`src/rtl/hazard_pkg.sv`:
```
// Shared types and next-state rules for the hazard alarm controller.
package hazard_pkg;

  typedef enum logic [1:0] {
    SAFE  = 2'b00,
    WARN  = 2'b01,
    ALARM = 2'b10,
    ACKED = 2'b11
  } state_t;

  typedef enum logic [1:0] {
    NONE   = 2'b00,
    GREEN  = 2'b01,
    YELLOW = 2'b10,
    RED    = 2'b11
  } level_t;

  // Highest classification wins; all-zero means the classifier has faulted.
  function automatic level_t encode_level(input logic red, input logic yellow, input logic green);
    if (red)         return RED;
    else if (yellow) return YELLOW;
    else if (green)  return GREEN;
    else             return NONE;
  endfunction

  // Acknowledge beats any same-cycle level change; ALARM is latched otherwise.
  // NONE is treated as WARN so a faulted classifier never reads as safe.
  function automatic state_t next_state(input state_t cur, input logic valid,
                                        input level_t lvl, input logic ack);
    state_t nxt;
    nxt = cur;
    if (cur == ALARM) begin
      if (ack) nxt = ACKED;
    end else if (valid) begin
      case (lvl)
        RED:     nxt = (cur == ACKED) ? ACKED : ALARM;
        GREEN:   nxt = SAFE;
        default: nxt = WARN;
      endcase
    end
    return nxt;
  endfunction

endpackage

```
`src/rtl/hazard_alarm_ctrl_qualifier.sv`:
```
// Input synchroniser and run-length qualifier for the classifier lines.
module hazard_qualifier
  import hazard_pkg::*;
#(
  parameter int QUAL_CYCLES = 8
) (
  input  logic   clk,
  input  logic   rst,
  input  logic   red,
  input  logic   yellow,
  input  logic   green,
  output level_t qual_level,
  output logic   qual_valid
);

  localparam int CW = $clog2(QUAL_CYCLES + 1);
  localparam logic [CW-1:0] QMAX = CW'(QUAL_CYCLES);

  logic          sync_red, sync_yellow, sync_green;
  level_t        enc_level, cand, cand_nxt;
  logic [CW-1:0] count, count_nxt;

  // Single register stage absorbs propagation glitches from the gate-level classifier.
  always_ff @(posedge clk or posedge rst) begin
    if (rst) begin
      sync_red    <= 1'b0;
      sync_yellow <= 1'b0;
      sync_green  <= 1'b0;
    end else begin
      sync_red    <= red;
      sync_yellow <= yellow;
      sync_green  <= green;
    end
  end

  assign enc_level = encode_level(sync_red, sync_yellow, sync_green);

  // A change of level restarts the run; an unchanged level counts up and saturates.
  always_comb begin
    cand_nxt  = cand;
    count_nxt = count;
    if (enc_level != cand) begin
      cand_nxt  = enc_level;
      count_nxt = CW'(1);
    end else if (count != QMAX) begin
      count_nxt = count + CW'(1);
    end
  end

  // Qualified level only moves once a candidate has held for the full run.
  always_ff @(posedge clk or posedge rst) begin
    if (rst) begin
      cand       <= NONE;
      count      <= '0;
      qual_level <= NONE;
      qual_valid <= 1'b0;
    end else begin
      cand  <= cand_nxt;
      count <= count_nxt;
      if (count_nxt == QMAX) begin
        qual_level <= cand_nxt;
        qual_valid <= 1'b1;
      end
    end
  end

endmodule

```
`src/rtl/hazard_alarm_ctrl.sv`:
```
// Latching hazard alarm FSM with LED/buzzer drive and red blink.
//
//   state | meaning
//   SAFE  | qualified green; green LED once a level has been qualified
//   WARN  | qualified yellow or classifier fault (no line asserted)
//   ALARM | red latched; red LED blinks, buzzer on until acknowledged
//   ACKED | operator acknowledged; red LED steady, buzzer off
module hazard_alarm_ctrl
  import hazard_pkg::*;
#(
  parameter int QUAL_CYCLES = 8,
  parameter int BLINK_HALF  = 4
) (
  input  logic       clk,
  input  logic       rst,
  input  logic       Ired,
  input  logic       Iyellow,
  input  logic       Igreen,
  input  logic       Iack,
  output logic       Lred,
  output logic       Lyellow,
  output logic       Lgreen,
  output logic       Obuzzer,
  output logic [1:0] Ostate
);

  localparam int BW = (BLINK_HALF > 1) ? $clog2(BLINK_HALF) : 1;
  localparam logic [BW-1:0] BMAX = BW'(BLINK_HALF - 1);

  level_t        qual_level;
  logic          qual_valid;
  state_t        state, state_nxt;
  logic [BW-1:0] blink_cnt;

  hazard_qualifier #(.QUAL_CYCLES(QUAL_CYCLES)) u_qual (
    .clk        (clk),
    .rst        (rst),
    .red        (Ired),
    .yellow     (Iyellow),
    .green      (Igreen),
    .qual_level (qual_level),
    .qual_valid (qual_valid)
  );

  assign state_nxt = next_state(state, qual_valid, qual_level, Iack);
  assign Ostate    = state;

  // Outputs are registered from the next state so they change on the same edge as Ostate.
  always_ff @(posedge clk or posedge rst) begin
    if (rst) begin
      state     <= SAFE;
      blink_cnt <= '0;
      Lred      <= 1'b0;
      Lyellow   <= 1'b0;
      Lgreen    <= 1'b0;
      Obuzzer   <= 1'b0;
    end else begin
      state     <= state_nxt;
      blink_cnt <= '0;
      Lred      <= 1'b0;
      Lyellow   <= 1'b0;
      Lgreen    <= 1'b0;
      Obuzzer   <= 1'b0;
      case (state_nxt)
        SAFE:  Lgreen  <= qual_valid;
        WARN:  Lyellow <= 1'b1;
        ALARM: begin
          Obuzzer <= 1'b1;
          if (state != ALARM) begin
            Lred <= 1'b1;
          end else if (blink_cnt == BMAX) begin
            Lred <= ~Lred;
          end else begin
            Lred      <= Lred;
            blink_cnt <= blink_cnt + BW'(1);
          end
        end
        ACKED: Lred <= 1'b1;
        default: ;
      endcase
    end
  end

endmodule
```
`config.mk`:
```
export PLATFORM = ihp-sg13g2
export DESIGN_NAME = hazard_alarm_ctrl
export DESIGN_NICKNAME = d
export VERILOG_FILES = /design/src/rtl/hazard_pkg.sv /design/src/rtl/hazard_alarm_ctrl_qualifier.sv /design/src/rtl/hazard_alarm_ctrl.sv
export SDC_FILE = /design/constraint.sdc
export NUM_CORES = 1
export LEC_CHECK = 0
export ABC_AREA = 0
export ABC_CLOCK_PERIOD_IN_PS = 900
export CAP_MARGIN = 20
export CORE_ASPECT_RATIO = 1.4
export CORE_MARGIN = 24
export CORE_UTILIZATION = 26
export CTS_CLUSTER_SIZE = 8
export DETAILED_ROUTE_END_ITERATION = 8
export DONT_BUFFER_PORTS = 1
export PLACE_DENSITY = 0.37
export RECOVER_POWER = 100
export SYNTH_ARGS = -nofsm -noshare
export SYNTH_HDL_FRONTEND = slang
export SYNTH_SLANG_ARGS = --single-unit
```
`constraint.sdc`:
```
create_clock -name clk -period 0.9 [get_ports clk]
set_input_delay 0.18 -clock clk [delete_from_list [all_inputs] [get_ports clk]]
set_output_delay 0.18 -clock clk [all_outputs]
set_load 0.03 [all_outputs]
```
`ihp-sg13g2_excerpts/config.mk`:
```
# Some lines of ihp-sg13g2/config.mk
# The design's config.mk overrides what is set with ?=.
export DONT_USE_CELLS += \
sg13g2_lgcp_1 \
sg13g2_sighold \
sg13g2_slgcp_1 \
sg13g2_dfrbp_2
export IO_PLACER_V ?= Metal2
export IO_PLACER_H ?= Metal3
export CORE_MARGIN ?= 17.5
export PLACE_DENSITY ?= 0.65
export MIN_ROUTING_LAYER    ?= Metal2
export MAX_ROUTING_LAYER    ?= Metal5
```
`ihp-sg13g2_excerpts/tech.lef`:
```
# Some lines of ihp-sg13g2/lef/sg13g2_tech.lef
LAYER Metal1
  TYPE ROUTING ;
  DIRECTION HORIZONTAL ;
  PITCH 0.42 ;
  WIDTH 0.16 ;
END Metal1
LAYER Metal2
  TYPE ROUTING ;
  DIRECTION VERTICAL ;
  PITCH 0.48 ;
  WIDTH 0.20 ;
END Metal2
LAYER Metal3
  TYPE ROUTING ;
  DIRECTION HORIZONTAL ;
  PITCH 0.42 ;
  WIDTH 0.20 ;
END Metal3
LAYER Metal4
  TYPE ROUTING ;
  DIRECTION VERTICAL ;
  PITCH 0.48 ;
  WIDTH 0.20 ;
END Metal4
LAYER Metal5
  TYPE ROUTING ;
  DIRECTION HORIZONTAL ;
  PITCH 0.42 ;
  WIDTH 0.20 ;
END Metal5
# Some lines of ihp-sg13g2/lef/sg13g2_stdcell.lef
SITE CoreSite
  CLASS CORE ;
  SIZE 0.48 BY 3.78 ;
END CoreSite
```
`ihp-sg13g2_excerpts/setRC.tcl`:
```
# Some lines of ihp-sg13g2/setRC.tcl
# Resistance in kohm and capacitance in pF, per um of wire. Final timing uses extracted values instead.
set_layer_rc -layer Metal2 -resistance 2.53519E-03 -capacitance 1.69121E-04
set_layer_rc -layer Metal3 -resistance 1.54329E-03 -capacitance 1.82832E-04
set_layer_rc -layer Metal4 -resistance 6.31424E-04 -capacitance 1.66454E-04
set_layer_rc -layer Metal5 -resistance 6.84051E-04 -capacitance 8.57431E-05
set_wire_rc -signal -resistance 2.07259E-03 -capacitance 1.73072E-04
set_wire_rc -clock -resistance 2.48603E-03 -capacitance 1.44812E-04
```
`ihp-sg13g2_excerpts/cells.lib`:
```
/* Excerpt of the cell library that the flow read, with its values unchanged. It holds, for a
   selection of cell families, the type with the most instances after synthesis (run 1). It also
   covers part of the worst setup path after synthesis (run 1). Some of that path's arcs have their
   delay table, with only the index points near the path's slews and loads. Of an arc's conditions,
   only those that set its delay on the path are kept. Other cells, attributes and tables are
   omitted. */
/* ihp-sg13g2/lib/sg13g2_stdcell_typ_1p20V_25C.lib */
library (sg13g2_stdcell_typ_1p20V_25C) {
  delay_model : table_lookup;
  capacitive_load_unit (1,pf);
  leakage_power_unit : "1pW";
  time_unit : "1ns";
  voltage_unit : "1V";
  nom_temperature : 25;
  nom_voltage : 1.2;
  operating_conditions (sg13g2_stdcell_typ_1p20V_25C) {
    process : 1;
    temperature : 25;
    voltage : 1.2;
  }
  lu_table_template (TIMING_DELAY_7x7ds1) {
    variable_1 : input_net_transition;
    variable_2 : total_output_net_capacitance;
  }
  cell (sg13g2_a21oi_2) {
    area : 14.5152;
    pin (Y) {
      direction : "output";
      function : "!((A1*A2)+B1)";
      timing () {
        related_pin : "B1";
        timing_sense : negative_unate;
        timing_type : combinational;
        when : "(A1 * !A2)";
        cell_fall (TIMING_DELAY_7x7ds1) {
          index_1 ("0.174, 0.3294");
          index_2 ("0.001, 0.0468, 0.078");
          values ( \
            "0.0497939, 0.154382, 0.198627", \
            "0.0622819, 0.205823, 0.262563" \
          );
        }
      }
    }
    pin (A1) {
      direction : "input";
      capacitance : 0.00581304;
      rise_capacitance : 0.00575811;
      fall_capacitance : 0.00586796;
    }
    pin (A2) {
      direction : "input";
      capacitance : 0.00608028;
      rise_capacitance : 0.00617136;
      fall_capacitance : 0.0059892;
    }
    pin (B1) {
      direction : "input";
      capacitance : 0.00564011;
      rise_capacitance : 0.00578165;
      fall_capacitance : 0.00549856;
    }
  }
  cell (sg13g2_a221oi_1) {
    area : 14.5152;
    pin (Y) {
      direction : "output";
      function : "!((A1*A2)+(B1*B2)+C1)";
      timing () {
        related_pin : "A2";
        timing_sense : negative_unate;
        timing_type : combinational;
        when : "(A1 * B1 * !B2 * !C1)";
        cell_rise (TIMING_DELAY_7x7ds1) {
          index_1 ("0.0186, 0.0966");
          index_2 ("0.001, 0.0234");
          values ( \
            "0.118621, 0.318279", \
            "0.148888, 0.349803" \
          );
        }
      }
    }
    pin (A1) {
      direction : "input";
      capacitance : 0.00296655;
      rise_capacitance : 0.00294125;
      fall_capacitance : 0.00299185;
    }
    pin (A2) {
      direction : "input";
      capacitance : 0.00300247;
      rise_capacitance : 0.00305076;
      fall_capacitance : 0.00295419;
    }
    pin (B1) {
      direction : "input";
      capacitance : 0.00292453;
      rise_capacitance : 0.00291621;
      fall_capacitance : 0.00293285;
    }
    pin (B2) {
      direction : "input";
      capacitance : 0.00302059;
      rise_capacitance : 0.00308525;
      fall_capacitance : 0.00295594;
    }
    pin (C1) {
      direction : "input";
      capacitance : 0.0028559;
      rise_capacitance : 0.00293337;
      fall_capacitance : 0.00277843;
    }
  }
  cell (sg13g2_dfrbpq_1) {
    area : 48.9888;
    cell_leakage_power : 510.516;
    pin (Q) {
      direction : "output";
      function : "IQ";
      timing () {
        related_pin : "CLK";
        timing_sense : non_unate;
        timing_type : rising_edge;
        cell_fall (TIMING_DELAY_7x7ds1) {
          index_1 ("0.0186, 0.0966");
          index_2 ("0.001, 0.0234");
          values ( \
            "0.154285, 0.209118", \
            "0.191894, 0.246853" \
          );
        }
      }
    }
    pin (CLK) {
      direction : "input";
      capacitance : 0.00276968;
      rise_capacitance : 0.00296935;
      fall_capacitance : 0.00253673;
    }
    pin (D) {
      direction : "input";
      capacitance : 0.00141962;
      rise_capacitance : 0.00140953;
      fall_capacitance : 0.00142972;
    }
    pin (RESET_B) {
      direction : "input";
      capacitance : 0.00508666;
      rise_capacitance : 0.00509659;
      fall_capacitance : 0.00507838;
    }
    ff (IQ,IQN) {
      clear : "RESET_B'";
      clocked_on : "CLK";
      next_state : "D";
    }
  }
  cell (sg13g2_inv_1) {
    area : 5.4432;
    cell_leakage_power : 63.0032;
    pin (Y) {
      direction : "output";
      function : "!(A)";
    }
    pin (A) {
      direction : "input";
      capacitance : 0.00286745;
      rise_capacitance : 0.0029192;
      fall_capacitance : 0.00281571;
    }
  }
  cell (sg13g2_nor2_1) {
    area : 7.2576;
    cell_leakage_power : 82.9235;
    pin (Y) {
      direction : "output";
      function : "!(A+B)";
    }
    pin (A) {
      direction : "input";
      capacitance : 0.00304068;
      rise_capacitance : 0.00301218;
      fall_capacitance : 0.00306918;
    }
    pin (B) {
      direction : "input";
      capacitance : 0.00291906;
      rise_capacitance : 0.00299277;
      fall_capacitance : 0.00284534;
    }
  }
  cell (sg13g2_nor2b_1) {
    area : 9.072;
    pin (Y) {
      direction : "output";
      function : "!(A+!B_N)";
      timing () {
        related_pin : "B_N";
        timing_sense : positive_unate;
        timing_type : combinational;
        cell_fall (TIMING_DELAY_7x7ds1) {
          index_1 ("0.0186, 0.0966, 0.174");
          index_2 ("0.001, 0.0234");
          values ( \
            "0.0589287, 0.112919", \
            "0.0923238, 0.147495", \
            "0.113054, 0.169206" \
          );
        }
      }
    }
    pin (A) {
      direction : "input";
      capacitance : 0.00292348;
      rise_capacitance : 0.00299738;
      fall_capacitance : 0.00284958;
    }
    pin (B_N) {
      direction : "input";
      capacitance : 0.00226593;
      rise_capacitance : 0.00229613;
      fall_capacitance : 0.00223574;
    }
  }
  cell (sg13g2_o21ai_1) {
    area : 9.072;
    cell_leakage_power : 126.64;
    pin (Y) {
      direction : "output";
      function : "!((A1+A2)*B1)";
    }
    pin (A1) {
      direction : "input";
      capacitance : 0.00337155;
      rise_capacitance : 0.00346418;
      fall_capacitance : 0.00327892;
    }
    pin (A2) {
      direction : "input";
      capacitance : 0.0033406;
      rise_capacitance : 0.00352754;
      fall_capacitance : 0.00315366;
    }
    pin (B1) {
      direction : "input";
      capacitance : 0.00320963;
      rise_capacitance : 0.00329962;
      fall_capacitance : 0.00311964;
    }
  }
  cell (sg13g2_or2_2) {
    area : 10.8864;
    pin (X) {
      direction : "output";
      function : "(A+B)";
      timing () {
        related_pin : "B";
        timing_sense : positive_unate;
        timing_type : combinational;
        cell_fall (TIMING_DELAY_7x7ds1) {
          index_1 ("0.0186, 0.0966, 0.174");
          index_2 ("0.001, 0.0468");
          values ( \
            "0.114227, 0.192783", \
            "0.148559, 0.22736", \
            "0.176515, 0.256731" \
          );
        }
      }
    }
    pin (A) {
      direction : "input";
      capacitance : 0.00245609;
      rise_capacitance : 0.00244437;
      fall_capacitance : 0.00246782;
    }
    pin (B) {
      direction : "input";
      capacitance : 0.00228363;
      rise_capacitance : 0.00233603;
      fall_capacitance : 0.00223122;
    }
  }
}
```
# Word level (Yosys, flattened, before mapping)
# Cells that the tools add are included.
[op_classes]
muxes = 20
reduce_logical = 1
n_eq_ne = 13
bitwise = 1
addsub = 2
[ops]
columns = ["operator", "count"]
rows = [
  ["$mux 2", 9],
  ["$eq 2x2->1 const B", 6],
  ["$mux 4", 2],
  ["$mux 1", 7],
  ["$add 4x1->4 const B", 1],
  ["$eq 2x1->1 const B", 2],
  ["$eq 4x4->1 const B", 1],
  ["$ne 4x4->1 const B", 1],
  ["$pmux 2 s2", 1],
  ["$ne 3x3->1 const B", 1],
  ["$add 2x1->2 const B", 1],
  ["$logic_not 2->1", 1],
  ["$ne 2x2->1", 1],
  ["$ne 2x2->1 const B", 1],
  ["$pmux 1 s2", 1],
  ["$not 1->1", 1],
]
[word_totals]
ff_bits = 20
out_inout_bits = 6
wordCells = 50
inputBits = 6

# Logic depth before layout (Yosys ltp)
# Gate-level depths: netlist (run 1).
[depth]
word_depth = 7
ltp_mapped = 5
depth_no_buf = 5

# Hierarchy
# From an unflattened synthesis (run 1), not the netlist that was laid out.
[hier_totals]
cells_unflattened = 72
hier_area_um2 = 1504.1
[modules_own_cells]
columns = ["module", "seq_area_each_um2", "n_inst", "area_per_inst_um2", "cells_per_inst"]
rows = [
  ["hazard_qualifier", 587.9, 1, 898.1, 40],
  ["hazard_alarm_ctrl", 391.9, 1, 606.0, 32],
]

# Least setup slack after synthesis (run 1)
# No wires, ideal clock.
[synth_path]
path_kind = "reg2reg"
startpoint = "register u_qual.sync_yellow"
endpoint = "register u_qual.qual_valid"
setup_slack_ns = 0.036
path_buffers = 0
synth_period_minus_slack_ns = 0.864
required_time_ns = 0.778
path_stages_with_launch = 5
arrival_ns = 0.742
path_cell_list = "dfrbpq_1 nor2b_1 a221oi_1 a21oi_2 or2_2"
[synth_between]
elab_chain_cells = 5
[synth_lines]
columns = ["item", "line_no", "text"]
rows = [
  ["from (decl)", "hazard_alarm_ctrl_qualifier.sv:19", "logic sync_red, sync_yellow, sync_green;"],
  ["from (signal assigned)", "hazard_alarm_ctrl_qualifier.sv:31", "sync_yellow <= yellow;"],
  ["$mux 2", "hazard_pkg.sv:21", "else if (yellow) return YELLOW;"],
  ["$mux 2", "hazard_pkg.sv:20", "if (red) return RED;"],
  ["$ne 2x2->1", "hazard_alarm_ctrl_qualifier.sv:42", "if (enc_level != cand) begin"],
  ["$mux 4", "hazard_alarm_ctrl_qualifier.sv:42", ""],
  ["$eq 4x4->1", "hazard_alarm_ctrl_qualifier.sv:60", "if (count_nxt == QMAX) begin"],
  ["to (signal assigned)", "hazard_alarm_ctrl_qualifier.sv:56", "qual_valid <= 1'b0;"],
  ["to (signal assigned)", "hazard_alarm_ctrl_qualifier.sv:62", "qual_valid <= 1'b1;"],
  ["to (decl)", "hazard_alarm_ctrl_qualifier.sv:13", "output logic qual_valid"],
]
# No other way between the ends.
# A chain may end at the register's enable or synchronous reset.

# Final worst setup path (run 1)
[layout_path]
startpoint = "register u_qual.cand[0]"
endpoint = "register u_qual.qual_level[1]"
[layout_between]
elab_chain_cells = 3
[layout_lines]
columns = ["item", "line_no", "text"]
rows = [
  ["from (decl)", "hazard_alarm_ctrl_qualifier.sv:20", "level_t enc_level, cand, cand_nxt;"],
  ["from (signal assigned)", "hazard_alarm_ctrl_qualifier.sv:58", "cand <= cand_nxt;"],
  ["$ne 2x2->1 *", "hazard_alarm_ctrl_qualifier.sv:42", ""],
  ["$mux 4", "hazard_alarm_ctrl_qualifier.sv:42", ""],
  ["$eq 4x4->1", "hazard_alarm_ctrl_qualifier.sv:60", ""],
  ["to (signal assigned)", "hazard_alarm_ctrl_qualifier.sv:61", "qual_level <= cand_nxt;"],
  ["to (decl)", "hazard_alarm_ctrl_qualifier.sv:12", "output level_t qual_level,"],
]
# Every way passes the cells marked *; elsewhere a longest branch is shown, timed or not.

# Use of the excerpt's cells after synthesis (run 1)
[synth_cells_by_type]
columns = ["cell_type", "count", "area_um2"]
rows = [
  ["dfrbpq_1", 20, 979.8],
  ["nor2_1", 7, 50.8],
  ["inv_1", 6, 32.7],
  ["o21ai_1", 5, 45.4],
  ["or2_2", 2, 21.8],
  ["nor2b_1", 2, 18.1],
  ["a21oi_2", 1, 14.5],
  ["a221oi_1", 1, 14.5],
  ["types not in the excerpt (13)", 26, 288.5],
  ["all cells", 70, 1466.0],
]

# Worst setup path after synthesis (run 1), arc by arc
# No wires, ideal clock.
[synth_path_start]
path_kind = "reg2reg"
launch_clock_arrival_ns = 0.0000
[synth_arcs]
columns = ["cell_type", "arc", "edges", "input_transition_ns", "fanout", "output_load_pF", "arc_delay_ns", "out_arrival_ns"]
rows = [
  ["dfrbpq_1", "CLK -> Q", "rise -> fall", 0.0000, 4, 0.0103, 0.1681, 0.1681],
  ["nor2b_1", "B_N -> Y", "fall -> fall", 0.0412, 1, 0.0030, 0.0734, 0.2415],
  ["a221oi_1", "A2 -> Y", "fall -> rise", 0.0261, 5, 0.0172, 0.2660, 0.5075],
  ["a21oi_2", "B1 -> Y", "rise -> fall", 0.2805, 3, 0.0122, 0.0906, 0.5981],
  ["or2_2", "B -> X", "fall -> fall", 0.0844, 1, 0.0014, 0.1439, 0.7420],
]
[synth_capture]
arrival_ns = 0.7420
required_time_ns = 0.7781
setup_slack_ns = 0.0361

==> results of run 1 <==
-- layout by cell type (no fill, tap or decap), drive strengths merged --
cell	n
dfrbpq	20
buf	13
nor2	7
inv	6
o21ai	5
nand2	4
xnor2	4
a21oi	4
or2	3
and3	2
mux2	2
nand2b	2
and2	2
nor2b	2
nor3	2
nand3b	1
or3	1
a221oi	1
a22oi	1
a21o	1
-- repair_timing --
action                     CTS  global route
gates resized for setup      0             7
hold buffers                 0             0
setup endpoints to repair    0             7
setup buffers                0             1
-- per-stage QoR --
step / std cells / utilization
after floorplan: 70 / -
after global placement: 77 / 0.290
after detailed placement: 77 / 0.290
after CTS: 82 / 0.303
after global routing: 83 / 0.307
final: 83 / 0.307
-- per-layer routing --
metal	track usage	vias to the layer above
Metal2	0.0532	227
Metal4	0	0
Metal1	-	275
Metal5	0	-
Metal3	0.0361	4
-- registers in the layout, indices dropped and copies added, names as in the netlist --
name                flops
Lgreen                  1
Lred                    1
Lyellow                 1
Obuzzer                 1
Ostate                  2
blink_cnt               2
u_qual.cand             2
u_qual.count            4
u_qual.qual_level       2
u_qual.qual_valid       1
u_qual.sync_green       1
u_qual.sync_red         1
u_qual.sync_yellow      1
-- area by class of cell --
cell class                 instances  area [um^2]
clock buffer                       5         72.6
fill                             356         3650
inverter                           6         32.7
multi-input combinational         44          464
sequential                        20          987
timing repair buffer               8         59.9
-- worst max-delay path: stages, from the launching register on --
cell	delay [ns]
dfrbpq_2	0.20
buf_1	0.07
and3_1	0.12
a221oi_1	0.06
a21oi_2	0.12
mux2_1	0.18
-- how the worst min path moves through the flow --
| stage | endpoint | slack [ns] |
|---|---|---|
| after CTS | u_qual.sync_yellow$_DFF_PP0_ | 0.01 |
| final | u_qual.sync_yellow$_DFF_PP0_ | 0.02 |
| after global routing | u_qual.sync_green$_DFF_PP0_ | 0.002 |
| after floorplan | u_qual.sync_green$_DFF_PP0_ | 0.21 |
| after global placement | u_qual.sync_yellow$_DFF_PP0_ | 0.21 |
| after detailed placement | u_qual.sync_yellow$_DFF_PP0_ | 0.21 |
-- cell usage after synthesis --
| master | n |
|---|---|
| a21o_1 | 1 |
| a21oi_1 | 3 |
| a21oi_2 | 1 |
| a221oi_1 | 1 |
| a22oi_1 | 1 |
| and2_1 | 2 |
| and3_1 | 2 |
| dfrbpq_1 | 20 |
| inv_1 | 6 |
| mux2_1 | 2 |
| nand2_1 | 4 |
| nand2b_1 | 2 |
| nand3b_1 | 1 |
| nor2_1 | 7 |
| nor2b_1 | 2 |
| nor3_1 | 2 |
| o21ai_1 | 5 |
| or2_1 | 1 |
| or2_2 | 2 |
| or3_1 | 1 |
| xnor2_1 | 4 |
-- power by group --
part	switching [mW]	total, mW	internal, mW
logic	0.0948	0.171	0.0759
registers	0.0758	1.41	1.33
clock network	0.183	0.387	0.204
-- kinds of logic after synthesis --
logic type | Yosys count
simple gates | 26
buf+inv | 6
compound gates | 12
mux | 2
flops | 20
xor+xnor | 4
==> results.txt, run 1 <==
Via density: 6.10
Largest net degree at the start of global routing: 9
RD Place Congestion: 0.489
Die Height: 137 um
Simple-Gate Fraction of Synth Area: 0.160
Result of the run: complete, no violations
CTS tree: built
Setup crit end kind: flop
XOR/XNOR Fraction of Synth Area: 0.0396
Skew-Pair Late Insertion Delay: 0.18 ns
Setup-failing EPs final: 0
Worst-path clk slew: 0.04 ns
Hold WC Path Type: in -> reg
Static Leak: 233 nW
Routed wl Metal4: 9 um
FF-to-FF End: u_qual.qual_level[1]$_DFFE_PP0P_
Critical path required time: 0.97 ns
FF+latch count, synth: 20
Detailed Routing Iterations Pass 1: 4
Peak supply drop: 0.00577 V
Die area: 15300 um^2
I/O pins: 12
Seq/Total Area, Yosys: 0.668
All-Layer GR Usage: 0.0219
First-pass GRT wire length: 3380 um
Worst setup margin: 0.0444 ns
H-tree levels: 2
Kind of critical path: reg -> reg
Top sig layer: Metal4
Antenna cells: 0
Num rows: 22
Core area: 5270 um^2
Worst clock skew: 0.00150 ns
Yosys cell types: 21
Syn. warnings: 1
Syn Std Cell Area: 1470 um^2
Final Cycle Share: 0.951
Metal3 Wirelength: 922 um
Iter 0 DRT Violations: 15
Clock sinks: 20
Wirelength per Cell: 25.6 um
Slew headroom: 0.910
Overall routed net length: 2130 um
Worst flop-to-flop path startpoint: u_qual.cand[0]$_DFF_PP0_
Setup TNS: 0 ns
Final Cell Area: 1620 um^2
Yosys top cell by area: dfrbpq_1
Slew Limit Fails: 0
Total gr overflow: 0
Worst Setup EP: u_qual.qual_level[1]$_DFFE_PP0P_
Hold Path Origin: Iyellow
CP max FO: 3
Initial Util: 0.278
Metal2 wire length: 1190 um
Hold depth: 0
Startpoint types: flop
Max Cap Viol: 0
HPWL after detailed placement: 1640 um
Hold WS: 0.0204 ns
Mux cell area share after synthesis: 0.0248
Placed Area: 1530 um^2
Vias in the first global route: 523
Post-route ant nets: 0
Pins over their fanout limit: 0
Fin. Hold Viols: 0
Initial antenna violation count: 0
Post-synthesis compound-gate area fraction: 0.0854
Synth-to-Final Area Change: 10.3%
Count of input and output buffers: 0
Power Total: 1.96 mW
Nets: 91
Unrepaired setup endpoints after global routing: true
Avg Cell Area, Syn: 20.9 um^2
Max Clk Rate: 1170 MHz
Register-to-register setup slack: 0.04 ns
Least-Margin Pin Slew: 0.226 ns
Synth top area cells: dfrbpq_1 (67%), xnor2_1 (4.0%), nor2_1 (3.5%), o21ai_1 (3.1%), mux2_1 (2.5%)
Cells after Synth: 70
Fin crit period: 0.856 ns
Clk buf depth: 2
Main combinational cell family by area after synthesis: simple AND/OR/NAND/NOR gates
Area share of the largest cell type after synthesis: 0.668
Place WS: 0.0360 ns
Depth of the most critical reg-to-reg path: 5
Number of buffers created by CTS: 5
Crit path launch: u_qual.cand[0]$_DFF_PP0_
DRC viols: 0
CP arrival: 0.93 ns
Post-Synthesis Net Count: 76
Die width: 111 um
Share of layout cells above drive strength 1: 0.181
P per Cell Area: 1210 nW/um^2
Routed via count: 506
Clock root buffer: buf_4
TAP cells: 0
Power figures use the tool's default switching activity.
==> inputs of run 2 (changes only) <==
--- a/config.mk
+++ b/config.mk
@@ -5,17 +5,20 @@
 export SDC_FILE = /design/constraint.sdc
 export NUM_CORES = 1
 export LEC_CHECK = 0
-export ABC_AREA = 0
+export ABC_AREA = 1
 export ABC_CLOCK_PERIOD_IN_PS = 900
 export CAP_MARGIN = 20
+export CELL_PAD_IN_SITES_DETAIL_PLACEMENT = 0
+export CELL_PAD_IN_SITES_GLOBAL_PLACEMENT = 1
 export CORE_ASPECT_RATIO = 1.4
 export CORE_MARGIN = 24
 export CORE_UTILIZATION = 26
 export CTS_CLUSTER_SIZE = 8
 export DETAILED_ROUTE_END_ITERATION = 8
 export DONT_BUFFER_PORTS = 1
-export PLACE_DENSITY = 0.37
+export PLACE_DENSITY = 0.44
 export RECOVER_POWER = 100
+export SKIP_LAST_GASP = 1
 export SYNTH_ARGS = -nofsm -noshare
 export SYNTH_HDL_FRONTEND = slang
 export SYNTH_SLANG_ARGS = --single-unit
==> run 2 against run 1 <==
Net effect:
- sequential power grew 3%
- routed wire length grew 4.3%
- via count grew 7.7%
- clock power is essentially flat
- largest cell class unchanged
- highest routed layer is now Metal3
==> results.txt, run 2 <==
Peak supply drop: 0.00555 V (-3.7%)
Total gr overflow: 0 (unchanged)
Seq pwr share: 0.687 (-0.029)
Startpoint types: flop
P_sw: 417 uW (+18%)
Via density: 5.24 (-14%)
Most common cell after layout, fill and taps aside: dfrbpq_1
Yosys cell types: 15 (-29%)
Initial antenna violation count: 0 (unchanged)
Depth of the most critical reg-to-reg path: 6 (+1)
Slew headroom: 0.923 (+0.0136)
Fin crit period: 0.857 ns (+0.00185 ns)
CTS tree: built
I/O pins: 12 (unchanged)
Largest register by flop count: u_qual.count
Post-Synthesis Net Count: 90 (+18%)
Wirelength per Cell: 21.3 um (-17%)
Kind of critical path: reg -> reg
Area share of the largest cell type after synthesis: 0.651 (-0.0177)
Hold WC Path Type: in -> reg
Synth top area cells: dfrbpq_1 (65%), inv_1 (5.8%), nand2_1 (5.8%), nor2_1 (4.3%), xnor2_1 (3.9%)
Fin. Hold Viols: 0 (unchanged)
Overall routed net length: 2220 um (+4.3%)
Syn Std Cell Area: 1510 um^2 (+2.7%)
All-Layer GR Usage: 0.0228 (+0.000837)
HPWL after detailed placement: 1730 um (+5.7%)
Fin cells: 104 (+25%)
CP arrival: 0.93 ns (about the same)
Avg Cell Area, Syn: 17.9 um^2 (-14%)
Antenna cells: 0 (unchanged)
Metal3 Wirelength: 875 um (-5.1%)
P per Cell Area: 1210 nW/um^2 (-0.41%)
Comb power frac: 0.128 (+0.041)
Max Cap Viol: 0 (unchanged)
Initial Util: 0.269 (-0.00893)
Metal2 wire length: 1340 um (+12%)
Int Pwr: 1.69 mW (+5.1%)
Clock network power share: 0.185 (-0.012)
Cells after Synth: 84 (+20%)
Slew Limit Fails: 0 (unchanged)
Most common cell in the netlist: dfrbpq_1
Top FF cell, synth: dfrbpq_1
Clock root buffer: buf_4
Commonest non-fill, non-tap cells in the layout: dfrbpq_1 (16), inv_1 (15), buf_1 (10)
Vias in the first global route: 567 (+8.4%)
Num rows: 23 (+4.5%)
Largest net degree at the start of global routing: 9 (unchanged)
Die width: 112 um (+0.77%)
Iter 0 DRT Violations: 30 (+15)
Critical path required time: 0.97 ns (about the same)
Worst-path clk slew: 0.04 ns (about the same)
Max reg flops: 4 (unchanged)
Static Leak: 245 nW (+5.0%)
Setup crit end kind: flop
Switching portion of total power: 0.198 (+0.0180)
CP max FO: 3 (unchanged)
Top post-synthesis cells by count: dfrbpq_1 (20), inv_1 (16), nand2_1 (12), nor2_1 (9), nand2_2 (5)
Final Core Density: 0.312 (+0.00499)
Die area: 15500 um^2 (+1.7%)
H-tree levels: 2 (unchanged)
Clk buf depth: 2 (unchanged)
FF+latch count, synth: 20 (unchanged)
Pins over their fanout limit: 0 (unchanged)
Placed cells: 90 (+17%)
Skew-Pair Late Insertion Delay: 0.19 ns (about the same)
Routed wl Metal4: 0 um (-100%)
First-pass GRT wire length: 3540 um (+4.5%)
Clock sinks: 20 (unchanged)
Synth-to-Final Area Change: 15.8%
Routed via count: 545 (+7.7%)
RD Place Congestion: 0.453 (-7.3%)
Core area: 5590 um^2 (+6.1%)
Worst clock skew: 0.00430 ns (+0.00280 ns)
Detailed Routing Iterations Pass 1: 3 (-1)
Unrepaired setup endpoints after global routing: true
Seq/Total Area, Yosys: 0.651 (-0.0177)
Share of layout cells above drive strength 1: 0.231 (+0.0500)
Yosys top cell by area: dfrbpq_1
Syn. warnings: 1 (unchanged)
Hold depth: 3 (+3)
DRC viols: 0 (unchanged)
Die Height: 138 um (+0.88%)
TAP cells: 0 (unchanged)
Final Cycle Share: 0.953 (+0.00205)
Post-route ant nets: 0 (unchanged)
Count of input and output buffers: 0 (unchanged)
Setup-failing EPs final: 0 (unchanged)
Least-Margin Pin Slew: 0.192 ns (-0.0341 ns)
Nets: 112 (+23%)
Number of buffers created by CTS: 5 (unchanged)
Max Clk Rate: 1170 MHz (-0.21%)
Result of the run: complete, no violations
-- run 2: changes by cell type in the layout (fill, tap and decap cells not counted), moves of 3 or more --
cell	previous run	this run
buf_1	7	10
nand3_1	0	4
dlygate4sd3_1	0	3
nand2_2	0	8
nand2_1	4	9
inv_1	6	15
-- run 2: layer usage --
layer / global-route usage / part of all wire / up-vias
Metal5: 0 / 0 / -
Metal4: 0 / 0 / 0
Metal3: 0.0320 / 0.39 / 0
Metal2: 0.0624 / 0.61 / 233
Metal1: - / - / 312
-- run 2: repair_timing --
item,in CTS,in global routing
setup buffers,0,6
hold buffers,0,3
hold endpoints to repair,0,3
endpoints found under the setup margin,0,6
resized for setup,0,8
-- run 2: cell families (layout without fill, tap and decap cells) --
family / after synthesis / after routing / synth area share
buffers and inverters: 17 / 37 / 0.0627
and+or+nand+nor: 36 / 36 / 0.205
xor gates and xnor gates: 4 / 4 / 0.0386
AOI/OAI and AO/OA: 7 / 7 / 0.0433
DFF: 20 / 20 / 0.651
-- run 2: worst paths after layout --
path / startpoint / slack, ns / endpoint
max: u_qual.qual_level[0]$_DFFE_PP0P_ / 0.04 / Lyellow$_DFF_PP0_
min: Iack / 0.14 / blink_cnt[0]$_DFF_PP0_
max reg2reg: u_qual.qual_level[0]$_DFFE_PP0P_ / 0.04 / Lyellow$_DFF_PP0_
min reg2reg: blink_cnt[0]$_DFF_PP0_ / 0.25 / blink_cnt[0]$_DFF_PP0_
max in group asynchronous: rst / 0.40 / u_qual.count[3]$_DFF_PP0_
min in group asynchronous: rst / 0.28 / blink_cnt[0]$_DFF_PP0_
-- run 2: layout make-up --
class / count / area, um^2
multi-input combinational: 47 / 443
sequential: 20 / 987
timing repair buffer: 15 / 145
clock buffer: 5 / 72.6
fill: 386 / 3850
inverter: 17 / 96.2
-- run 2: power groups by stage --
stage	logic [mW]	clock network, mW	registers, mW
after detailed placement	0.219	0	1.45
after CTS	0.222	0.406	1.44
final	0.270	0.389	1.45
after global routing	0.308	0.448	1.46
after global placement	0.218	0	1.46
after floorplan	0.143	0	1.46
-- run 2: through the flow --
step | setup TNS, ns | total power [mW] | area [um^2] | hold slack, ns | setup WS [ns]
detailed placement | 0 | 1.67 | 1550 | 0.213 | 0.0144
floorplan | 0 | 1.60 | 1510 | 0.212 | 0.0913
CTS | 0 | 2.07 | 1630 | 0.0110 | 0.00272
global placement | 0 | 1.67 | 1550 | 0.213 | 0.0174
global route | -0.163 | 2.22 | 1740 | 0.143 | -0.0598
finish | 0 | 2.11 | 1740 | 0.139 | 0.0425
-- run 2: worst max-delay path, stage by stage, from the launching register on --
cell and delay [ns]:
dfrbpq_1 0.21, nand2_1 0.07, inv_1 0.05, a21oi_1 0.06, o21ai_1 0.14, buf_4 0.14, and2_1 0.08
==> inputs of run 3 (changes only) <==
--- a/config.mk
+++ b/config.mk
@@ -7,6 +7,7 @@
 export LEC_CHECK = 0
 export ABC_AREA = 1
 export ABC_CLOCK_PERIOD_IN_PS = 900
+export BUFFER_PORTS_ARGS = -buffer_cell sg13g2_buf_2
 export CAP_MARGIN = 20
 export CELL_PAD_IN_SITES_DETAIL_PLACEMENT = 0
 export CELL_PAD_IN_SITES_GLOBAL_PLACEMENT = 1
@@ -15,8 +16,7 @@
 export CORE_UTILIZATION = 26
 export CTS_CLUSTER_SIZE = 8
 export DETAILED_ROUTE_END_ITERATION = 8
-export DONT_BUFFER_PORTS = 1
-export PLACE_DENSITY = 0.44
+export PLACE_DENSITY = 0.47
 export RECOVER_POWER = 100
 export SKIP_LAST_GASP = 1
 export SYNTH_ARGS = -nofsm -noshare
==> run 3 against run 2 <==
Net effect:
- total power up 0.60%
- core utilization up 0.71 points
- clock skew down 0.00077 ns
- largest cell class unchanged
==> results.txt, run 3 (same netlist as run 2, synthesis figures left out) <==
Result of the run: complete, no violations
Hold WS: 0.0766 ns (-0.0624 ns)
First-pass GRT wire length: 3460 um (-2.2%)
Unrepaired setup endpoints after global routing: true
CTS Hold Bufs: 0 (unchanged)
Placed cells: 98 (+8.9%)
All-Layer GR Usage: 0.0220 (-0.000730)
Setup TNS: 0 ns (unchanged)
Initial Util: 0.269 (unchanged)
Metal2 wire length: 1380 um (+2.8%)
Hold WC Path Type: in -> reg
Int Pwr: 1.69 mW (about the same)
Die area: 15500 um^2 (unchanged)
Vias in the first global route: 578 (+1.9%)
Share of layout cells above drive strength 1: 0.306 (+0.0755)
Kind of critical path: reg -> reg
Slew Limit Fails: 0 (unchanged)
Clock network power share: 0.189 (+0.004)
Final Cycle Share: 0.958 (+0.00544)
Final Core Density: 0.319 (+0.00714)
Seq pwr share: 0.665 (-0.022)
Routed wl Metal4: 5 um (+5 um)
Metal3 Wirelength: 943 um (+7.8%)
Num rows: 23 (unchanged)
Die width: 112 um (unchanged)
Clock root buffer: buf_4
Most common cell after layout, fill and taps aside: dfrbpq_1
H-tree levels: 2 (unchanged)
RD Place Congestion: 0.469 (+3.4%)
Clk buf depth: 2 (unchanged)
Wirelength per Cell: 21.0 um (-1.6%)
Static Leak: 241 nW (-1.8%)
DRC viols: 0 (unchanged)
Worst-path clk slew: 0.04 ns (about the same)
Largest register by flop count: u_qual.count
Count of input and output buffers: 11 (+11)
Setup crit end kind: flop
CP max FO: 4 (+1)
Core area: 5590 um^2 (unchanged)
Switching portion of total power: 0.202 (+0.00428)
Via density: 5.22 (-0.46%)
Startpoint types: flop
Max Cap Viol: 0 (unchanged)
Overall routed net length: 2330 um (+5.0%)
Fin crit period: 0.862 ns (+0.00490 ns)
CP arrival: 0.94 ns (about the same)
Slew headroom: 0.908 (-0.0151)
Least-Margin Pin Slew: 0.230 ns (+0.0378 ns)
Routed via count: 579 (+6.2%)
Largest net degree at the start of global routing: 9 (unchanged)
Fin. Hold Viols: 0 (unchanged)
Comb power frac: 0.146 (+0.018)
FILL cells: 398 (+3.1%)
Skew-Pair Late Insertion Delay: 0.19 ns (about the same)
CTS tree: built
Max Clk Rate: 1160 MHz (-0.57%)
Total gr overflow: 0 (unchanged)
Iter 0 DRT Violations: 10 (-67%)
Commonest non-fill, non-tap cells in the layout: dfrbpq_1 (17), inv_1 (16), buf_2 (12)
Critical path required time: 0.98 ns (about the same)
Antenna cells: 0 (unchanged)
Setup-failing EPs final: 0 (unchanged)
Detailed Routing Iterations Pass 1: 4 (+1)
Die Height: 138 um (unchanged)
P_sw: 429 uW (+2.8%)
Max reg flops: 4 (unchanged)
HPWL after detailed placement: 1710 um (-1.3%)
Worst clock skew: 0.00353 ns (-0.000765 ns)
TAP cells: 0 (unchanged)
Post-route ant nets: 0 (unchanged)
Number of buffers created by CTS: 5 (unchanged)
Top sig layer: Metal4
Initial antenna violation count: 0 (unchanged)
Pins over their fanout limit: 0 (unchanged)
Fin cells: 111 (+6.7%)
Peak supply drop: 0.00882 V (+59%)
Synth-to-Final Area Change: 18.4%
Nets: 119 (+6.3%)
Clock sinks: 20 (unchanged)
P per Cell Area: 1190 nW/um^2 (-1.7%)
I/O pins: 12 (unchanged)
run 3: stage by stage:
step	area, um^2	setup WS (ns)	power, mW
4_1_cts	1700	0.0208	2.10
5_1_grt	1780	-0.0483	2.22
3_3_place_gp	1630	0.0387	1.70
3_5_place_dp	1630	0.0278	1.70
2_1_floorplan	1510	0.0913	1.60
6_report	1780	0.0377	2.12
run 3: path summary, 6_finish.rpt:
path                                              start                                to  slack (ns)  cells after the start
setup / recovery           u_qual.sync_yellow$_DFF_PP0_  u_qual.qual_level[1]$_DFFE_PP0P_        0.04                      9
hold / removal                                  Iyellow      u_qual.sync_yellow$_DFF_PP0_        0.08                      1
setup reg to reg           u_qual.sync_yellow$_DFF_PP0_  u_qual.qual_level[1]$_DFFE_PP0P_        0.04                      9
hold reg to reg                  blink_cnt[0]$_DFF_PP0_            blink_cnt[0]$_DFF_PP0_        0.26                      1
max in group asynchronous                           rst         u_qual.count[3]$_DFF_PP0_        0.39                      3
min in group asynchronous                           rst      u_qual.sync_yellow$_DFF_PP0_        0.38                      3
run 3: critical path, stage by stage, from the launching register on:
cell and delay [ns]:
dfrbpq_2 0.20, inv_2 0.03, nand2_2 0.03, nand2_2 0.06
nand2_2 0.04, nand2_2 0.05, nor3_2 0.15, nand2_2 0.11
nand2_2 0.04, nand2_1 0.04
run 3: timing repair:
action,CTS,global route
resized for setup,0,8
setup buffers,0,8
endpoints found under the setup margin,0,4
run 3: per-layer routing:
layer	global-route usage	up-vias
Metal1	-	326
Metal2	0.0524	249
Metal3	0.0371	4
Metal4	0	0
Metal5	0	-
run 3: layout make-up:
type	instances	area [um^2]	area share
repair buffers	22	181	0.102
clock buffers	5	72.6	0.0407
flip-flops and latches	20	985	0.552
inverters	17	94.3	0.0529
multi-input cells	47	450	0.252
run 3: power by group through the flow:
stage / sequential, mW / clock [mW] / combinational (mW)
after floorplan: 1.46 / 0 / 0.143
after global placement: 1.42 / 0 / 0.286
after detailed placement: 1.42 / 0 / 0.281
after CTS: 1.40 / 0.414 / 0.283
after global routing: 1.42 / 0.448 / 0.347
final: 1.41 / 0.400 / 0.310
